**src/rtl/led_fader_if.sv**
```systemverilog
// Pattern/intensity inputs and PWM LED drive of the led_fader afterglow stage.
interface led_fader_if #(
    parameter int unsigned NLED  = 8,
    parameter int unsigned MXPWM = 8
);
    logic [NLED-1:0]  pattern_in;
    logic [MXPWM-1:0] brightness;
    logic [1:0]       decay_rate;
    logic [NLED-1:0]  led_out;

    modport master (output pattern_in, output brightness, output decay_rate, input led_out);
    modport slave  (input pattern_in, input brightness, input decay_rate, output led_out);
endinterface

```
**src/rtl/led_fader.sv**
```systemverilog
// Per-channel PWM afterglow: lit pattern bits load an intensity that decays stepwise.
// Optional macro LED_FADER_GAMMA_EN squares the intensity before the PWM compare.
module led_fader #(
    parameter int unsigned NLED    = 8,
    parameter int unsigned MXPWM   = 8,
    parameter int unsigned MXDECAY = 16
) (
    input  logic      clock,
    input  logic      reset,
    led_fader_if.slave bus
);
    localparam int unsigned SQW = 2 * MXPWM;

    logic [MXPWM-1:0]   pwm_cnt;
    logic [MXDECAY-1:0] decay_pre;
    logic               decay_tick_c;
    logic [MXPWM-1:0]   step_c;
    logic [MXPWM-1:0]   level [NLED];
    logic [MXPWM-1:0]   eff_c [NLED];
    logic [NLED-1:0]    led_q;

    assign decay_tick_c = (decay_pre == {MXDECAY{1'b1}});
    assign step_c       = MXPWM'(1) << bus.decay_rate;
    assign bus.led_out  = led_q;

    // Shared PWM counter and decay prescaler keep all channels phase-aligned.
    always_ff @(posedge clock) begin
        if (reset) begin
            pwm_cnt   <= '0;
            decay_pre <= '0;
        end else begin
            pwm_cnt   <= pwm_cnt + MXPWM'(1);
            decay_pre <= decay_pre + MXDECAY'(1);
        end
    end

    // Load beats decay; decay saturates at zero instead of wrapping.
    always_ff @(posedge clock) begin
        if (reset) begin
            for (int i = 0; i < NLED; i++) level[i] <= '0;
        end else begin
            for (int i = 0; i < NLED; i++) begin
                if (bus.pattern_in[i]) begin
                    level[i] <= bus.brightness;
                end else if (decay_tick_c) begin
                    level[i] <= (level[i] >= step_c) ? level[i] - step_c : '0;
                end
            end
        end
    end

    for (genvar g = 0; g < NLED; g++) begin : g_eff
`ifdef LED_FADER_GAMMA_EN
        assign eff_c[g] = MXPWM'((SQW'(level[g]) * SQW'(level[g])) >> MXPWM);
`else
        assign eff_c[g] = level[g];
`endif
    end

    // Strict compare: full-scale intensity still leaves one off slot per period.
    always_ff @(posedge clock) begin
        if (reset) begin
            led_q <= '0;
        end else begin
            for (int i = 0; i < NLED; i++) led_q[i] <= (eff_c[i] > pwm_cnt);
        end
    end
endmodule

```
**src/flat_wrapper.sv**
```systemverilog
// flat-port wrapper written by rule: the top's interface ports become plain ports
module led_fader_flat 
#(
    parameter int unsigned NLED    = 8,
    parameter int unsigned MXPWM   = 8,
    parameter int unsigned MXDECAY = 16
)
  (clock, reset, bus_pattern_in, bus_brightness, bus_decay_rate, bus_led_out);
  led_fader_if #(.NLED(NLED), .MXPWM(MXPWM)) bus_i ();
  input  logic clock;
  input  logic reset;
  input wire logic [$bits(bus_i.pattern_in)-1:0] bus_pattern_in;
  input wire logic [$bits(bus_i.brightness)-1:0] bus_brightness;
  input wire logic [$bits(bus_i.decay_rate)-1:0] bus_decay_rate;
  output wire logic [$bits(bus_i.led_out)-1:0] bus_led_out;
  assign bus_i.pattern_in = bus_pattern_in;
  assign bus_i.brightness = bus_brightness;
  assign bus_i.decay_rate = bus_decay_rate;
  assign bus_led_out = bus_i.led_out;
  led_fader #(.NLED(NLED), .MXPWM(MXPWM), .MXDECAY(MXDECAY)) u_core (.clock(clock), .reset(reset), .bus(bus_i));
endmodule
```
**config.mk**
```make
export PLATFORM = asap7
export DESIGN_NAME = led_fader_flat
export DESIGN_NICKNAME = d
export VERILOG_FILES = /design/src/rtl/led_fader_if.sv /design/src/rtl/led_fader.sv /design/src/flat_wrapper.sv
export SDC_FILE = /design/constraint.sdc
export NUM_CORES = 1
export LEC_CHECK = 0
export ABC_AREA = 1
export BUFFER_PORTS_ARGS = -buffer_cell BUFx3_ASAP7_75t_R
export CORE_MARGIN = 1
export CORE_UTILIZATION = 30
export CORNER = BC
export CTS_BUF_LIST = BUFx16f_ASAP7_75t_R
export DETAILED_ROUTE_END_ITERATION = 10
export GPL_ROUTABILITY_DRIVEN = 0
export PLACE_DENSITY_LB_ADDON = 0.1
export SLEW_MARGIN = 5
export SYNTH_ARGS = -nofsm -noshare
export SYNTH_HDL_FRONTEND = slang
export SYNTH_SLANG_ARGS = --single-unit
```
**constraint.sdc**
```tcl
# times in ps, capacitances in fF
create_clock -name clock -period 401 [get_ports clock]
set_input_delay 80.2 -clock clock [delete_from_list [all_inputs] [get_ports clock]]
set_output_delay 80.2 -clock clock [all_outputs]
set_load 0.5 [all_outputs]
```
==> metrics.md, run 1 <==
| Metric | Value |
|---|---|
| Share of layout cells above drive strength 1 | 19.1% |
| Clock Root Buffer | BUFx16f |
| Mean routed wirelength per cell | 2.52 microns |
| Cell mode on critical path | NOR2x1 |
| Clock Pin Slew Worst Setup and Hold Paths | 12 ps |
| First-pass GRT wire length | 4.63 mm |
| Synthesized instance count | 1090 |
| Worst ir drop on vdd | between 3 and 4 mV |
| Arrival time at the worst endpoint | approximately 350 ps |
| Yosys Warn Count | 1 |
| Filler instances | between 1.5k and 2k |
| Final HPWL DP | 2.24 mm |
| Largest net degree at the start of global routing | 20 |
| Synth-to-layout area growth | 6.45% |
| Worst EP required | 431 ps |
| Register-to-Register Path Depth | 10 |
| Total track usage | 7.76% |
| Crit-path cells | BUFx3 > INVx1 > NOR2x1 > BUFx6f > FAx1 > NOR2x1 > AOI21x1 > OAI21x1 > NAND3x1 > NOR2x1 > NAND2x1 > AOI21x1 > OAI21x1 |
| Avg Synthesized Cell Area | about 0.11 sq um |
| Cell variety after synth | 41 |
| Total congestion overflow | 0 |
| Post-place setup slack | ~37 ps |
| Antenna Violating Nets Remaining | 0 |
| Vias per cell | 6.88 |
| Critical path class | in2reg |
| Highest clock rate | 3110 MHz |
| Initial Util | 30.5% |
| Instance count on the critical path | 13 |
| Max-slew violations | 0 |
| Synth top area share | 22.7% |
| Maxcap violations | 0 |
| Die span in x | 22.3 microns |
| TNS Setup | 0 ps |
| Syn Std Cell Area | 123 sq um |
| Setup bufs post-CTS | 0 |
| Skew-Pair Late Insertion Delay | 42 ps |
| Net count after synthesis | 1126 |
| Internal power | around 800 uW |
| Area leader, netlist | DFFHQNx1 |
| Ys flop type | DFFHQNx1 |
| Worst hold path cell count | 1 |
| Relative slew slack | 54.0% |
| Sw Pwr | 421 uW |
| Worst Path Max Fanout | 9 |
| Hold crit path type | reg2reg |
| Buf/Inv on CP | 3 |
| Leak Pwr | roughly 83 nW |
| Core ar. | ~400 sq um |
| CTS tree | done |
| PD cells | 9180 nW/um^2 |
| Wl on M2 | 1.45 mm |
| CTS-repair resized insts | 0 |
| Crit. End Element | flip-flop |
| Final net count | around 1.1k |
| I/O pin count | 28 |
| Final worst slack | 79.8 ps |
| Max stage delay cell, worst path | FAx1 |
| Total number of vias | ~8.6k |
| Multi-input gate area | ~84 sq um |
| Worst Skew | ~4.5 ps |
| Pre-antenna DRT Iters | 3 |
| Vias in the first global route | 7798 |
| Actual slew at the worst max-slew pin | 147 ps |
| Ys async rst share | 0% |
| Final Hold Vio Count | 0 |
| RSZ-0062 raised after global routing | false |
| PortBufs | 27 |
| Ant. Diodes | 0 |
| Depth of the CTS H-tree | 3 |
| CP top delay family | simple AND/OR/NAND/NOR gates |
| Final setup vio count | 0 |
| CTS sink cnt | 96 |
| Die Y | between 20 and 25 microns |
| Sequential Power Share | between 30% and 40% |
| Inserted Clock Buffers | 9 |
| Clock power frac | 34.7% |
| Finished Core Util | around 32% |
| Startpoint types | primary input |
| Register bit count reported by yosys | 96 |
| DIE AREA | 496 sq um |
| Post-route DRC | 0 |
| M3 wire len | around 1.5 mm |
| Row Count | 74 |
| Power share of the combinational group | 30.1% |
| DR iter-0 viols | slightly above 100 |
| Final period utilization | around 80% |
| Final min period | between 300 and 400 ps |
| Max Root-Sink Buffers | 2 |
| Top cells by area, synth | DFFHQNx1 23%, NOR2x1 11%, NAND2x1 9.9% |
| M4 wire length | 112 microns |
| Total wire length | 3.15 mm |
| Run status | complete, no violations |
| Sw frac | 34.9% |
| Sequential-to-total area share from yosys stat | 22.7% |
| Slowest stage delay, CP | 41 ps |
| Sequential cell area | roughly 28 sq um |
| CTS Hold Bufs | 0 |
==> cells in the mapped netlist, drive strengths merged (17+ instances only) <==
cell and instances:
XOR2 30, OR4 17, INV 166, AO21 53
NOR2 162, MAJ 18, AOI21 93, NAND2 140
OAI21 85, OA21 28, BUF 48, DFFHQN 96
AND2 39, AND3 34
==> per-stage QoR <==
| step | hold WS (ps) | instances | total power, mW | cell area [sq um] |
|---|---|---|---|---|
| floorplan | 40.5 | 1090 | 0.756 | 123 |
| global placement | 42.5 | 1232 | 0.801 | 127 |
| detailed placement | 43.6 | 1232 | 0.800 | 127 |
| CTS | 44.1 | 1248 | 1.22 | 131 |
| global route | 45.8 | 1248 | 1.25 | 131 |
| finish | 44.0 | 1248 | 1.21 | 131 |
==> path summary, 6_finish.rpt <==
kind	startpoint	endpoint	slack, ps
hold reg to reg	u_core.level[0][6]	u_core.level[0][6]	44
hold / removal	u_core.level[0][6]	u_core.level[0][6]	44
setup reg to reg	u_core.decay_pre[0]	u_core.level[0][7]	109
setup / recovery	bus_decay_rate[0]	u_core.level[0][9]	80
==> power by group through the flow <==
| stage | clock network, mW | logic (mW) | registers, mW |
|---|---|---|---|
| 3_3_place_gp | 0 | 0.366 | 0.435 |
| 6_report | 0.419 | 0.363 | 0.424 |
| 3_5_place_dp | 0 | 0.365 | 0.434 |
| 4_1_cts | 0.425 | 0.366 | 0.425 |
| 5_1_grt | 0.438 | 0.382 | 0.426 |
| 2_1_floorplan | 0 | 0.337 | 0.420 |
==> layer usage <==
layer,vias up,global-route usage (%),part of all wire [%]
M5,0,1.84,1.7
M6,0,0,0
M7,-,0,0
M4,30,1.29,3.6
M1,3456,-,-
M3,242,15.3,48
M2,4857,19.2,46
==> state kept, by name (all words and copies together) (netlist names) <==
name and count:
u_core.bus.led_out 8, u_core.decay_pre 16, u_core.level 64, u_core.pwm_cnt 8
==> layout by cell type, fill, tap and decap left out, drive strengths merged <==
master / instances
NOR3: 7
NOR2: 162
OR4: 17
AND4: 2
AO221: 2
AND3: 34
XOR2: 30
NAND2: 140
INV: 171
OR2: 6
AOI211: 7
BUF: 52
FA: 16
AO21: 53
AO22: 2
OAI22: 2
OA21: 28
AOI21: 93
AO211: 1
OAI21: 85
XNOR2: 15
OA211: 3
MAJ: 18
CKINVDC: 1
NAND3: 9
DFFHQN: 96
OR3: 1
AND2: 39
AOI22: 7
AND5: 1
==> final cells by class <==
type | instances | area share, %
Timing Repair Buffer | 42 | 2.84
Tap cell | 148 | 3.28
Sequential cell | 96 | 21.3
Clock inverter | 6 | 0.621
Inverter | 166 | 5.60
Multi-Input combinational cell | 780 | 63.9
Clock buffer | 10 | 2.44
==> cells by family (layout without fill, tap and decap cells) <==
group | Yosys count | count (layout) | share of synthesized area, %
and+or+nand+nor | 418 | 418 | 31.7
buffers and inverters | 214 | 224 | 9.30
adders and majority gates | 34 | 34 | 4.56
xor gates and xnor gates | 45 | 45 | 5.85
DFF | 96 | 96 | 22.7
AOI/OAI and AO/OA | 283 | 283 | 25.9
==> worst register-to-register path: cells and delay by family, from the launching register on <==
kind	cells	stage delay, ps
AOI/OAI and AO/OA	2	27
buffers and inverters	2	60
DFF	1	48
and+or+nand+nor	6	143
No activity file was read; power rests on OpenSTA's default activity.
==> inputs of run 2 (changes only) <==
- clock period: 401 -> 260 ps (I/O delays scaled with it)
==> metrics.md, run 2 (synthesis gave the netlist of run 1 again) <==
| Metric | Value |
|---|---|
| First-pass GRT wire length | roughly 4.7 mm |
| Most common cell after layout, fill and taps aside | INVx1 |
| I/O pin count | 28 |
| PD cells | between 10000 and 15000 nW/um^2 |
| Synth-to-layout area growth | 10.7% |
| Mean routed wirelength per cell | 2.48 microns |
| Max-slew violations | 0 |
| Final HPWL DP | approximately 2.3 mm |
| Filler instances | 2038 |
| Clock Root Buffer | BUFx16f |
| M3 wire len | 1.59 mm |
| Arrival time at the worst endpoint | 277 ps |
| Relative slew slack | 67.2% |
| Worst ir drop on vdd | 4.31 mV |
| Post-place setup slack | -27.9 ps |
| M4 wire length | 93 microns |
| Pre-antenna DRT Iters | 3 |
| Max FFs per register | 64 |
| CTS tree | done |
| Crit. End Element | flip-flop |
| Setup bufs post-CTS | 0 |
| Post-route DRC | 0 |
| Vias per cell | about 6.7 |
| Share of layout cells above drive strength 1 | around a quarter |
| CTS-repair resized insts | 0 |
| Maxcap violations | 0 |
| Depth of the CTS H-tree | 3 |
| Largest regs | u_core.level x64, u_core.decay_pre x16 |
| RSZ-0062 raised after global routing | false |
| Ant. Diodes | 0 |
| Critical path class | reg2reg |
| PortBufs | 27 |
| Dpl cells | around 1.3k |
| Run status | complete, no violations |
| Final net count | roughly 1.2k |
| Final worst slack | 11.2 ps |
| DR iter-0 viols | roughly 130 |
| CTS Hold Bufs | 0 |
| Core ar. | 405 sq um |
| Worst Skew | 4.12 ps |
| Inserted Clock Buffers | 9 |
| Final cell count without fillers | about 1.3k |
| Worst EP required | 289 ps |
| Final min period | 249 ps |
| Initial Util | 30.5% |
| Highest clock rate | ~4000 MHz |
| Final setup vio count | 0 |
| Antenna Violating Nets Remaining | 0 |
| Final design area excluding fillers | 137 sq um |
| Final period utilization | 95.7% |
| Power Total | roughly 1.9 mW |
| Actual slew at the worst max-slew pin | 105 ps |
| DIE AREA | between 400 and 500 sq um |
| Die span in x | 22.3 microns |
| Wl on M2 | around 1.5 mm |
| Worst Path Max Fanout | 12 |
| Max Root-Sink Buffers | 2 |
| Startpoint types | flip-flop |
| Leak Pwr | 87.5 nW |
| Total wire length | 3.22 mm |
| Total number of vias | 8761 |
| Largest net degree at the start of global routing | 17 |
| Total track usage | 7.96% |
| Die Y | 22.3 microns |
| Most frequent cells in the layout | 159 x INVx1, 151 x NOR2x1, 134 x NAND2x1 |
| Vias in the first global route | 8044 |
| CTS sink cnt | 96 |
| Hold crit path type | in2reg |
| Skew-Pair Late Insertion Delay | 42 ps |
| Final Hold Vio Count | 0 |
| Row Count | 74 |
| Placement Cell Area | 133 sq um |
| Total congestion overflow | 0 |
| Clock Pin Slew Worst Setup and Hold Paths | 11 ps |
| Top reg by flops | u_core.level |
| TNS Setup | 0 ps |
==> run 2: cell count changes in the layout (fill, tap and decap cells not counted) <==
cell	before	now
AND2x4	8	9
INVx5	2	1
NAND2x1	139	134
INVx3	1	0
NAND2x2	1	6
INVx1	162	159
INVx2	4	10
INVx6	2	1
NOR2x1	157	151
AND2x2	29	28
BUFx3	41	90
NOR2x2	5	11
BUFx6f	1	3
==> run 2: report_power, final <==
part	leakage (nW)	total (mW)	switching [mW]	internal [mW]
clock network	3.61	0.629	0.267	0.361
logic	68.5	0.609	0.332	0.277
registers	15.5	0.650	0.0506	0.600
total	87.5	1.89	0.650	1.24
==> run 2: cell type report <==
type / count / area (sq um) / share of cell area (%)
tap: 148 / 4.32 / 3.16
clock buffer: 10 / 3.21 / 2.35
clock inverter: 6 / 0.700 / 0.512
timing repair buffer: 93 / 8.31 / 6.08
sequential: 96 / 28.0 / 20.5
multi-input combinational: 780 / 84.7 / 62.0
inverter: 166 / 7.41 / 5.42
==> run 2: worst paths after layout <==
| kind | slack (ps) | startpoint | cells after the start | end |
|---|---|---|---|---|
| worst max-delay path | 11 | u_core.decay_pre[0] | 9 | u_core.level[0][42] |
| worst min-delay path | 26 | bus_brightness[6] | 3 | u_core.level[0][22] |
| worst min register to register | 43 | u_core.level[0][6] | 1 | u_core.level[0][6] |
| worst max register to register | 11 | u_core.decay_pre[0] | 9 | u_core.level[0][42] |
==> run 2: per-stage QoR <==
| step | utilization [%] | hold slack [ps] |
|---|---|---|
| after global placement | 32.8 | 42.6 |
| after floorplan | - | 40.5 |
| after detailed placement | 32.8 | 42.3 |
| after global routing | 33.8 | 25.3 |
| final | 33.8 | 25.6 |
| after CTS | 33.7 | 22.2 |
==> run 2: critical path, stage by stage (launching register included) <==
cell      delay [ps]
DFFHQNx1          46
NOR2x2            14
NAND2x2           13
NOR2x2            17
NAND3x2           11
NOR2x2            21
INVx5             18
NAND2x1           41
INVx1             31
AOI22x1           15
==> run 2: layer usage <==
metal | GRT usage, % | share of wire (%) | vias up
M1 | - | - | 3557
M2 | 19.6 | 46 | 4955
M3 | 16.0 | 49 | 213
M4 | 1.39 | 2.9 | 36
M5 | 1.54 | 1.5 | 0
M6 | 0 | 0 | 0
M7 | 0 | 0 | -
==> inputs of run 3 (changes only) <==
- ABC_AREA: 1 -> 0
- TNS_END_PERCENT: default -> 50
==> metrics.md, run 3 <==
| Metric | Value |
|---|---|
| Run status | complete, no violations |
| Finished Core Util | 35.2% |
| Power Total | about 1.7 mW |
| First-pass GRT wire length | 4.32 mm |
| Skew-Pair Late Insertion Delay | around 40 ps |
| Worst hold path cell count | 2 |
| Final net count | 957 |
| Arrival time at the worst endpoint | 288 ps |
| PortBufs | 27 |
| Startpoint types | primary input |
| Leak Pwr | 83.2 nW |
| Synth cell count leaders | 110 x INVx1, 96 x DFFHQNx1, 56 x AO21x1 |
| Sequential-to-total area share from yosys stat | 27.3% |
| Vias per cell | 7.97 |
| Row Count | between 60 and 70 |
| Largest regs | u_core.level x64, u_core.decay_pre x16 |
| Synth top area share | 27.3% |
| Worst Path Max Fanout | 5 |
| Share of layout cells above drive strength 1 | 40.2% |
| Max-slew violations | 0 |
| Area leader, netlist | DFFHQNx1 |
| Register-to-Register Path Depth | 9 |
| Net count after synthesis | 872 |
| Synthesized instance count | 836 |
| Top Usage Layer GRT | M2 |
| Die Y | 20.5 microns |
| Clock Root Buffer | BUFx16f |
| Final setup vio count | 0 |
| Final Hold Vio Count | 0 |
| Relative slew slack | a little under three quarters |
| Clock Pin Slew Worst Setup and Hold Paths | 11 ps |
| Final design area excluding fillers | 119 sq um |
| Depth of the CTS H-tree | 3 |
| Crit. End Element | flip-flop |
| TNS Setup | 0 ps |
| Critical path class | in2reg |
| Top cells by area, synth | DFFHQNx1 27%, AO21x1 4.8%, INVx1 4.7% |
| Inserted Clock Buffers | 9 |
| Core ar. | 338 sq um |
| Placement Cell Area | 113 sq um |
| Ant. Diodes | 0 |
| Top reg by flops | u_core.level |
| Dpl cells | 1026 |
| Avg Synthesized Cell Area | 0.122 sq um |
| Total number of vias | roughly 8.5k |
| Final cell count without fillers | 1062 |
| GR Util M2 | 20.4% |
| Filler instances | approximately 1.6k |
| Post-route DRC | 0 |
| Yosys Warn Count | 1 |
| Syn Std Cell Area | 102 sq um |
| Antenna Violating Nets Remaining | 0 |
| Total wire length | ~3.0 mm |
| Actual slew at the worst max-slew pin | 89.8 ps |
| DR iter-0 viols | approximately 150 |
| Worst Hold Path EP | u_core.level[0][2] |
| Synth-to-layout area growth | 16.3% |
| Final HPWL DP | 2.17 mm |
| RR Endpoint | u_core.level[0][13] |
| Worst setup path startpoint | bus_decay_rate[1] |
| Pre-antenna DRT Iters | 4 |
| Ys flop type | DFFHQNx1 |
| Most common cell after layout, fill and taps aside | BUFx3 |
| Worst r2r src | u_core.decay_pre[6] |
| Max FFs per register | between 60 and 70 |
| PD cells | around 14000 nW/um^2 |
| Ys async rst share | 0% |
| Die span in x | 20.5 microns |
| Largest net degree at the start of global routing | 31 |
| Initial Util | 30.3% |
| Cell with the most instances after synthesis | INVx1 |
| RSZ-0062 raised after global routing | true |
| Total track usage | 8.62% |
| Maxcap violations | 0 |
| Most frequent cells in the layout | 116 x BUFx3, 108 x INVx1, 96 x DFFHQNx1 |
| I/O pin count | 28 |
| Mean routed wirelength per cell | 2.81 microns |
| Max Root-Sink Buffers | 2 |
| Final min period | 258 ps |
| Worst Skew | between 4 and 5 ps |
| Total congestion overflow | 0 |
| Worst ir drop on vdd | 5.67 mV |
| Final period utilization | roughly 100% |
| Vias in the first global route | 7490 |
| Register bit count reported by yosys | 96 |
| Worst reg-to-reg setup slack | between 5 and 6 ps |
| Hold crit path type | in2reg |
| M3 usage | 17.7% |
| CTS sink cnt | 96 |
| Worst EP required | approximately 290 ps |
| Cell variety after synth | 44 |
| DIE AREA | 419 sq um |
| HP Start | bus_pattern_in[0] |
| CTS tree | done |
| M4 Use GR | under 10% |
| Highest clock rate | 3880 MHz |
-- run 3: cell count changes after synthesis, moves of 12 or more --
| cell | previous run | this run |
|---|---|---|
| AO221x1 | 2 | 16 |
| AO22x1 | 2 | 15 |
| AO32x1 | 0 | 33 |
| AOI21x1 | 93 | 14 |
| BUFx2 | 36 | 52 |
| INVx1 | 162 | 110 |
| NAND2x1 | 139 | 36 |
| NOR2x1 | 157 | 19 |
| OA211x2 | 3 | 29 |
| OAI21x1 | 85 | 24 |
| OR2x2 | 6 | 23 |
| OR3x1 | 1 | 34 |
| XNOR2x2 | 15 | 27 |
| XOR2x2 | 30 | 12 |
-- run 3: worst max-delay path: stages --
cell     delay (ps)
BUFx12f          10
NOR2x2           13
BUFx6f           17
NAND2x2           8
FAx1             28
OA21x2           26
AO21x1           15
AO32x1           27
AND5x2           21
OR5x1            32
OA211x2          29
INVx2             5
-- run 3: what timing repair did --
item | CTS | global route
setup endpoints to repair | 11 | 29
gates resized for setup | 2 | 13
setup buffers | 7 | 11
endpoints found under the hold margin | 0 | 0
pin swaps | 4 | 13
cloned | 0 | 2
hold buffers | 0 | 0
-- run 3: power breakdown --
group | internal [mW] | switching (mW) | total (mW)
sequential | 0.597 | 0.0444 | 0.641
clock | 0.357 | 0.253 | 0.610
combinational | 0.251 | 0.211 | 0.462
-- run 3: logic make-up after synthesis --
group	synth area share, %
compound gates	29.9
flops	27.3
buf+inv	9.34
xor+xnor	6.11
fa+ha+maj	4.98
simple gates	22.3
-- run 3: per-layer routing --
metal	wire, microns	part of all wire [%]	vias to the layer above
M3	1480	49	494
M4	214	7.2	41
M7	0	0	-
M2	1250	42	4799
M1	-	-	3132
M6	0	0	0
M5	48	1.6	0
-- run 3: per-stage QoR --
step / hold WS, ps / setup slack, ps
after floorplan: 40.9 / -31.1
after global placement: 43.9 / -40.9
after detailed placement: 45.2 / -44.2
after CTS: 28.6 / 0.709
after global routing: 31.2 / -3.40
final: 32.4 / 2.44
-- run 3: final cells by class --
cell class	count	area, sq um	area share, %
repair buffers	132	12.7	10.6
flip-flops and latches	96	28.0	23.5
well taps	136	3.97	3.33
clock buffers	10	3.21	2.69
clock inverters	6	0.379	0.318
inverters	111	4.93	4.14
multi-input cells	571	66.0	55.4
-- run 3: how the worst max path moves through the flow --
stage / endpoint / cells after the start
after floorplan: u_core.level[0][46] / 14
after global placement: u_core.level[0][60] / 11
after detailed placement: u_core.level[0][60] / 11
after CTS: u_core.level[0][13] / 9
after global routing: u_core.level[0][19] / 12
final: u_core.level[0][19] / 12
